<file path="src/rtl/pipe_hazard_ctrl.sv">
// pipe_hazard_ctrl: central stall/flush controller for the five-stage pipeline.
// Drives the PC and pipeline-register enables/flushes. It handles load-use
// hazards, taken-branch redirects and multi-cycle data-memory accesses with a
// req/ack handshake. It also flags memory timeouts and counts stall cycles.
//
// Ports:
//   clk, rst_n            clock, synchronous active-low reset
//   ID_rs1/ID_rs2         source registers of the ID instruction
//   ID_use_rs1/ID_use_rs2 ID instruction actually reads rs1/rs2
//   EX_MemRead, EX_rd     EX instruction is a load, and its destination
//   EX_branch_taken       EX resolved a taken branch/jump
//   MEM_access, dmem_ack  MEM instruction touches dmem, dmem completes access
//   dmem_req              data-memory request
//   pc_en, *_en           PC and pipeline-register load enables
//   IF_ID_flush/ID_EX_flush  load a NOP bubble
//   MEM_WB_bubble         MEM/WB captures RegWrite=0, MemtoReg=0
//   mem_err               sticky memory-timeout flag
//   stall_cycles          saturating count of cycles with pc_en=0
module pipe_hazard_ctrl #(
   parameter int unsigned REG_ADDR_WIDTH = 5,
   parameter int unsigned MAX_WAIT       = 16,
   parameter int unsigned CNT_WIDTH      = 32
) (
   input  logic                      clk,
   input  logic                      rst_n,
   input  logic [REG_ADDR_WIDTH-1:0] ID_rs1,
   input  logic [REG_ADDR_WIDTH-1:0] ID_rs2,
   input  logic                      ID_use_rs1,
   input  logic                      ID_use_rs2,
   input  logic                      EX_MemRead,
   input  logic [REG_ADDR_WIDTH-1:0] EX_rd,
   input  logic                      EX_branch_taken,
   input  logic                      MEM_access,
   input  logic                      dmem_ack,
   output logic                      dmem_req,
   output logic                      pc_en,
   output logic                      IF_ID_en,
   output logic                      ID_EX_en,
   output logic                      EX_MEM_en,
   output logic                      IF_ID_flush,
   output logic                      ID_EX_flush,
   output logic                      MEM_WB_bubble,
   output logic                      mem_err,
   output logic [CNT_WIDTH-1:0]      stall_cycles
);

   // Wait counter only needs to reach MAX_WAIT-1; keep at least one bit.
   localparam int unsigned WAIT_W = (MAX_WAIT > 1) ? $clog2(MAX_WAIT) : 1;
   localparam logic [WAIT_W-1:0] WAIT_LAST = WAIT_W'(MAX_WAIT - 1);

   typedef enum logic [0:0] {
      RUN      = 1'b0,
      MEM_WAIT = 1'b1
   } state_t;

   state_t              state_q, state_d;
   logic [WAIT_W-1:0]   wait_q, wait_d;
   logic                set_err;
   logic                mem_hold;
   logic                lu;

   // Load-use hazard: ID reads a register that the load in EX has not yet produced.
   assign lu = EX_MemRead && (EX_rd != '0) &&
               ((ID_use_rs1 && (ID_rs1 == EX_rd)) ||
                (ID_use_rs2 && (ID_rs2 == EX_rd)));

   // State, wait counter, sticky error and stall counter.
   always_ff @(posedge clk) begin
      if (!rst_n) begin
         state_q      <= RUN;
         wait_q       <= '0;
         mem_err      <= 1'b0;
         stall_cycles <= '0;
      end else begin
         state_q <= state_d;
         wait_q  <= wait_d;
         if (set_err) begin
            mem_err <= 1'b1;
         end
         if (!pc_en && (stall_cycles != '1)) begin
            stall_cycles <= stall_cycles + CNT_WIDTH'(1);
         end
      end
   end

   // Next state and combinational pipeline controls.
   always_comb begin
      state_d       = state_q;
      wait_d        = wait_q;
      set_err       = 1'b0;
      mem_hold      = 1'b0;
      dmem_req      = 1'b0;
      pc_en         = 1'b1;
      IF_ID_en      = 1'b1;
      ID_EX_en      = 1'b1;
      EX_MEM_en     = 1'b1;
      IF_ID_flush   = 1'b0;
      ID_EX_flush   = 1'b0;
      MEM_WB_bubble = 1'b0;

      if (rst_n) begin
         unique case (state_q)
            RUN: begin
               dmem_req = MEM_access;
               if (MEM_access && !dmem_ack) begin
                  mem_hold = 1'b1;
                  state_d  = MEM_WAIT;
                  wait_d   = '0;
               end
            end
            MEM_WAIT: begin
               dmem_req = 1'b1;
               if (dmem_ack) begin
                  state_d = RUN;
                  wait_d  = '0;
               end else if (wait_q == WAIT_LAST) begin
                  // Timeout: abandon the access and let the pipeline advance.
                  set_err = 1'b1;
                  state_d = RUN;
                  wait_d  = '0;
               end else begin
                  mem_hold = 1'b1;
                  wait_d   = wait_q + WAIT_W'(1);
               end
            end
            default: begin
               state_d = RUN;
               wait_d  = '0;
            end
         endcase

         // Memory stall freezes everything, so branch/lu wait until it clears.
         if (mem_hold) begin
            pc_en         = 1'b0;
            IF_ID_en      = 1'b0;
            ID_EX_en      = 1'b0;
            EX_MEM_en     = 1'b0;
            MEM_WB_bubble = 1'b1;
         end else if (EX_branch_taken) begin
            // The ID instruction is discarded, so a pending lu is moot.
            IF_ID_flush = 1'b1;
            ID_EX_flush = 1'b1;
         end else if (lu) begin
            pc_en       = 1'b0;
            IF_ID_en    = 1'b0;
            ID_EX_flush = 1'b1;
         end
      end
   end

endmodule

</file>
<file path="config.mk">
export PLATFORM = ihp-sg13g2
export DESIGN_NAME = pipe_hazard_ctrl
export DESIGN_NICKNAME = d
export VERILOG_FILES = /design/src/rtl/pipe_hazard_ctrl.sv
export SDC_FILE = /design/constraint.sdc
export NUM_CORES = 1
export LEC_CHECK = 0
export BUFFER_PORTS_ARGS = -buffer_cell sg13g2_buf_2
export CAP_MARGIN = 20
export CORE_ASPECT_RATIO = 0.6
export CORE_MARGIN = 24
export CORE_UTILIZATION = 49
export DETAILED_ROUTE_END_ITERATION = 10
export PLACE_DENSITY = 0.84
export SETUP_SLACK_MARGIN = 0.1
export SLEW_MARGIN = 10
export SYNTH_ARGS = -nofsm -noshare
export SYNTH_HDL_FRONTEND = slang
export SYNTH_SLANG_ARGS = --single-unit
</file>
<file path="constraint.sdc">
create_clock -name clk -period 2.9 [get_ports clk]
set_input_delay 0.29 -clock clk [delete_from_list [all_inputs] [get_ports clk]]
set_output_delay 0.29 -clock clk [all_outputs]
set_load 0.02 [all_outputs]
</file>
# Word level (Yosys, flattened, before mapping)
# Index checks and enable logic that the tools add are counted.
# word_totals
register_bits	38
latchBits	0
ram_bits	0
rom_bits	0
input_bits	23
out_inout_bits	41
word_cells	52
mem_count	0
# op_classes
n_addsub	2
n_mul	0
div_mod_pow	0
magnitude_cmp	0
n_eq_ne	5
shift	0
muxes	30
bitwise	1
reduce_logical	10
# ops
op	count
adder 32 x 1 -> 32 bit (second input constant)	1
inequality test 32 bit (second input constant)	1
2-to-1 mux 1 bit	24
2-to-1 mux 4 bit	3
== test 5 bit	2
one-hot mux 4 bit (2 select lines)	1
logical AND 1 bit	6
nonzero test 5 bit	1
adder 4 x 1 -> 4 bit (second input constant)	1
== test 4 bit (second input constant)	1
one-hot mux 1 bit (2 select lines)	2
zero test 1 bit	2
inequality test 2 bit (second input constant)	1
logical OR 1 bit	1
inverter 1 bit	1

# Logic depth before layout (Yosys ltp)
# depth
word_depth	10
ltp_mapped	10

# Worst setup path after synthesis
# Ideal clock, no wire load.
# synth_path
path_type	input to output
start	input dmem_ack
end	output pc_en
arrival_time_ns	1.405
required_ns	2.610
setup_slack_ns	1.205
stages	9
path_buffers	3
cell_sequence	inv_1 -> o21ai_1 -> a21o_1 -> nor2_1 -> inv_1 -> a21o_1 -> buf_2 -> buf_1 -> buf_1
# synth_via
elab_chain_len	7
elab_cells_between_ends	8
# synth_rtl
item	line_no	rtl
start, declared	34	input logic dmem_ack,
zero test 1 bit	105	if (MEM_access && !dmem_ack) begin
logical AND 1 bit	105	
2-to-1 mux 1 bit	105	
one-hot mux 1 bit (2 select lines) (*)	102	unique case (state_q)
2-to-1 mux 1 bit (*)	101	if (rst_n) begin
2-to-1 mux 1 bit (*) (2 in a row)	-	
end, declared	36	output logic pc_en,
# Mark *: on every way between the ends. The rest lies on a longest branch, timed or not. The select of a mux whose other input is x is not followed.

# Worst setup path in the final report
# layout_path
start	register stall_cycles[2]
end	register stall_cycles[16]
# layout_via
elab_chain_len	2
elab_cells_between_ends	3
# layout_rtl
item	line_no	rtl
start, declared	44	output logic [CNT_WIDTH-1:0] stall_cycles
start signal, assigned	81	stall_cycles <= stall_cycles + CNT_WIDTH'(1);
parallel branches: the longest is 2 deep, another holds adder 32 x 1 -> 32 bit	-	
# Parallel ways; which one is timed is not known.
# A chain may end at the register's enable or synchronous reset.

==> impl_metrics.csv <==
group,metric,value,unit
run_status,outcome,"completed",
worst_setup_path,signal_arrival_time_at_the_worst_endpoint,2240,ps
power_and_ir_drop,power-per-cell-area,182,nW/um2
floorplan,fp-row-count,19,
logic_synthesis,post-synth-top-area-fraction,40.2,%
timing,tcrit_tclk_final,73.3,%
timing,finalSetupTns,0,ps
clock_network,insertion_delay,230,ps
timing,max_slew.worst_pin.slew,372,ps
floorplan,fp.coreArea,9000,um2
global_routing,gr-total-overflow,0,
logic_synthesis,synth_area_leaders,"sg13g2_dfrbpq_1 (40%), sg13g2_mux2_1 (10%), sg13g2_nor2_1 (7.2%)",
logic_synthesis,synth.lib_cells_used.distinct,35,
logic_synthesis,postSynth.topFlopCell,"sg13g2_dfrbpq_1",
run,drv.max_cap_violation_count,0,
layout,drive_above_1_share,22.6,%
timing,max_fanout_violation_count,0,
worst_setup_path,crit_fanout,8,
global_routing,antenna_found_initial,0,
floorplan,die_area,21400,um2
logic_synthesis,mapped_cell_area,4630,um2
detailed_routing,routed-via-count,2306,
detailed_routing,detailedRoute.firstIterationViolations,127,
logic_synthesis,post-synth-top-area-cell,"sg13g2_dfrbpq_1",
placement,detailedPlacementHpwl,8.12,mm
timing,rsz0062_at_grt,"no",
global_routing,vias_in_the_first_global_route,2360,
power_and_ir_drop,combinational_group_share_of_total_power,6.4,%
timing,timing_max_transition_violations_final,0,
logic_synthesis,syn_inst,297,
detailed_routing,route.detailed.vias_per_inst,5.61,
clock_network,clk_transition_reported_paths,40,ps
floorplan,io_pins,64,
worst_setup_path,cp_data_required_time,3010,ps
logic_synthesis,post_synth_most_frequent_cells,"sg13g2_nor2_1 (46), sg13g2_dfrbpq_1 (38), sg13g2_and2_1 (28)",
clock_network,clock-sinks,38,
detailed_routing,route.detailed.drc,0,
placement,gpl.final_weighted_congestion,0.507,
clock_network,clock_tree.root_cell,"sg13g2_buf_4",
floorplan,die_y,123,um
worst_setup_path,setup.worst_path.class,"register to register",
floorplan,die_w,173,um
timing,finalSetupViolCount,0,
detailed_routing,drt-wirelength-per-cell,23.9,um
layout,design.final.nets,434,
logic_synthesis,yosysSeqAreaShare,40.2,%
global_routing,grt_max_degree,9,
timing,maximum_operating_frequency,0.470,GHz
clock_network,post_cts_resize_count,0,
layout,num_antenna_cells,0,
timing,finalHoldViolations,0,
logic_synthesis,ys_ff_latch,38,
timing,finalClockSkew,8.63,ps
detailed_routing,antenna_violating_nets_post_route,0,
floorplan,n_tap_cell,0,
clock_network,ctsLongestPathBuffers,2,
timing,relSlewSlack,85.2,%
global_routing,grt_pass1_wl,15.3,mm
power_and_ir_drop,power.leakage,0.238,uW
floorplan,start_util,51.4,%
power_and_ir_drop,clock_share_of_power,23.3,%
clock_network,tritoncts.num_buffers,9,
worst_hold_path,worstHoldPathType,"register to register",
layout,flow.area_growth_from_synthesis,20.3,%
timing,fin_crit,2130,ps
power_and_ir_drop,netSwitchingPower,162,uW
clock_network,tritoncts_clock_tree,"done",
worst_setup_path,timing.critical_path.to_type,"register",
power_and_ir_drop,swShare,16.0,%
layout,nFillCells,489,
logic_synthesis,syn-mean-instance-area,15.6,um2
detailed_routing,routed_wirelength,9.83,mm
clock_network,postCtsSetupBuffers,0,
worst_setup_path,startpoint_kind_of_the_worst_setup_timing_path,"register",
clock_network,cts-hold-fix-buffers,0,
power_and_ir_drop,internal-power,851,uW
logic_synthesis,synthesis.yosys.warnings,1,
detailed_routing,drtPass1Iterations,4,
logic_synthesis,most_used_standard_cell_by_instance_count_after_synthesis,"sg13g2_nor2_1",
layout,fin_util,61.9,%
power_and_ir_drop,peakVddDrop,3.30,mV
power_and_ir_drop,share_seq_of_total_power,70.3,%
placement,port_buffers,63,
clock_network,cts_max_level,3,
global_routing,grt_util_all_layers,6.22,%
[flip-flops by register name, summed over array words and instances (netlist names)]
signal	flops
stall_cycles	32
wait_q	4
mem_err	1
state_q	1
[kinds of logic (layout without fill, tap and decap cells)]
group / count (synthesis) / after routing / synth area share, %
AND/OR/NAND/NOR: 157 / 157 / 33.3
buffers and inverters: 33 / 110 / 5.96
multiplexers: 26 / 26 / 10.2
AO/OA/AOI/OAI: 30 / 30 / 6.43
other: 1 / 38 / 0.157
XOR/XNOR: 12 / 12 / 3.76
flip-flops: 38 / 38 / 40.2
[worst paths after layout]
| kind | from | to | depth (start not counted) | slack [ps] |
|---|---|---|---|---|
| max | stall_cycles[2] | stall_cycles[16] | 8 | 770 |
| max reg2reg | stall_cycles[2] | stall_cycles[16] | 8 | 770 |
| min reg2reg | mem_err | mem_err | 2 | 300 |
| min | mem_err | mem_err | 2 | 300 |
[metrics by stage]
stage	hold WS, ps	instances	total power [uW]	setup WS (ps)	instance area (um2)
finish	301	411	1010	773	5570
global route	298	411	1050	662	5570
global placement	280	400	782	909	5430
floorplan	308	334	759	1200	4900
detailed placement	283	400	784	843	5430
CTS	287	411	1020	811	5570
[metal layers]
| metal | wire [um] | track usage [%] | part of all wire, % |
|---|---|---|---|
| Metal5 | 0 | 0 | 0 |
| Metal4 | 128 | 0 | 1.3 |
| Metal3 | 4400 | 10.1 | 45 |
| Metal2 | 5300 | 15.3 | 54 |
[area by class of cell]
| type | count | area, um2 | area share [%] |
|---|---|---|---|
| clock buffer | 9 | 131 | 2.35 |
| multi-input combinational | 225 | 2480 | 44.6 |
| timing repair buffer | 82 | 711 | 12.8 |
| tie | 38 | 276 | 4.95 |
| sequential | 38 | 1860 | 33.4 |
| clock inverter | 2 | 10.9 | 0.196 |
| inverter | 17 | 92.5 | 1.66 |
[cell usage in the layout (no fill, tap or decap)]
| cell type | synthesis | routed |
|---|---|---|
| sg13g2_buf_2 | 2 | 64 |
| sg13g2_nor2_1 | 46 | 46 |
| sg13g2_dfrbpq_1 | 38 | 38 |
| sg13g2_tiehi | 1 | 38 |
| sg13g2_and2_1 | 28 | 28 |
| sg13g2_mux2_1 | 26 | 26 |
| sg13g2_inv_1 | 17 | 19 |
| sg13g2_buf_1 | 9 | 18 |
| sg13g2_o21ai_1 | 13 | 13 |
| sg13g2_nand3_1 | 12 | 12 |
| sg13g2_nor4_1 | 11 | 11 |
| sg13g2_nor3_2 | 10 | 10 |
| sg13g2_nand2_1 | 10 | 10 |
| sg13g2_a21oi_1 | 9 | 9 |
| sg13g2_buf_4 | 2 | 9 |
| sg13g2_xor2_1 | 8 | 8 |
| sg13g2_nor3_1 | 8 | 8 |
| sg13g2_nand4_1 | 8 | 8 |
| sg13g2_a21o_1 | 4 | 4 |
| sg13g2_xnor2_1 | 4 | 4 |
| sg13g2_nand2b_1 | 4 | 4 |
| sg13g2_nor4_2 | 4 | 4 |
| sg13g2_and3_1 | 3 | 3 |
| sg13g2_a22oi_1 | 3 | 3 |
| sg13g2_and4_1 | 2 | 2 |
| sg13g2_and4_2 | 2 | 2 |
| sg13g2_or2_1 | 2 | 2 |
| sg13g2_nand3b_1 | 2 | 2 |
| sg13g2_a221oi_1 | 1 | 1 |
| sg13g2_nor2_2 | 1 | 1 |
| sg13g2_or3_2 | 1 | 1 |
| sg13g2_nand2_2 | 1 | 1 |
| sg13g2_or3_1 | 1 | 1 |
| sg13g2_nor2b_2 | 1 | 1 |
[power groups by stage]
stage          clock network (uW)  registers (uW)  logic (uW)
2_1_floorplan                   0             721        38.6
3_3_place_gp                    0             720        62.0
3_5_place_dp                    0             720        64.0
4_1_cts                       242             712        64.2
5_1_grt                       264             711        72.7
6_report                      236             712        64.9
[worst max-delay path, stage by stage (launching register included)]
cell,delay (ps)
sg13g2_dfrbpq_1,230
sg13g2_and4_1,210
sg13g2_and4_1,250
sg13g2_nand4_1,350
sg13g2_nor2_2,290
sg13g2_buf_2,200
sg13g2_buf_1,230
sg13g2_nor4_1,100
sg13g2_mux2_1,140
Note: power is estimated with default switching activity, not from simulation.
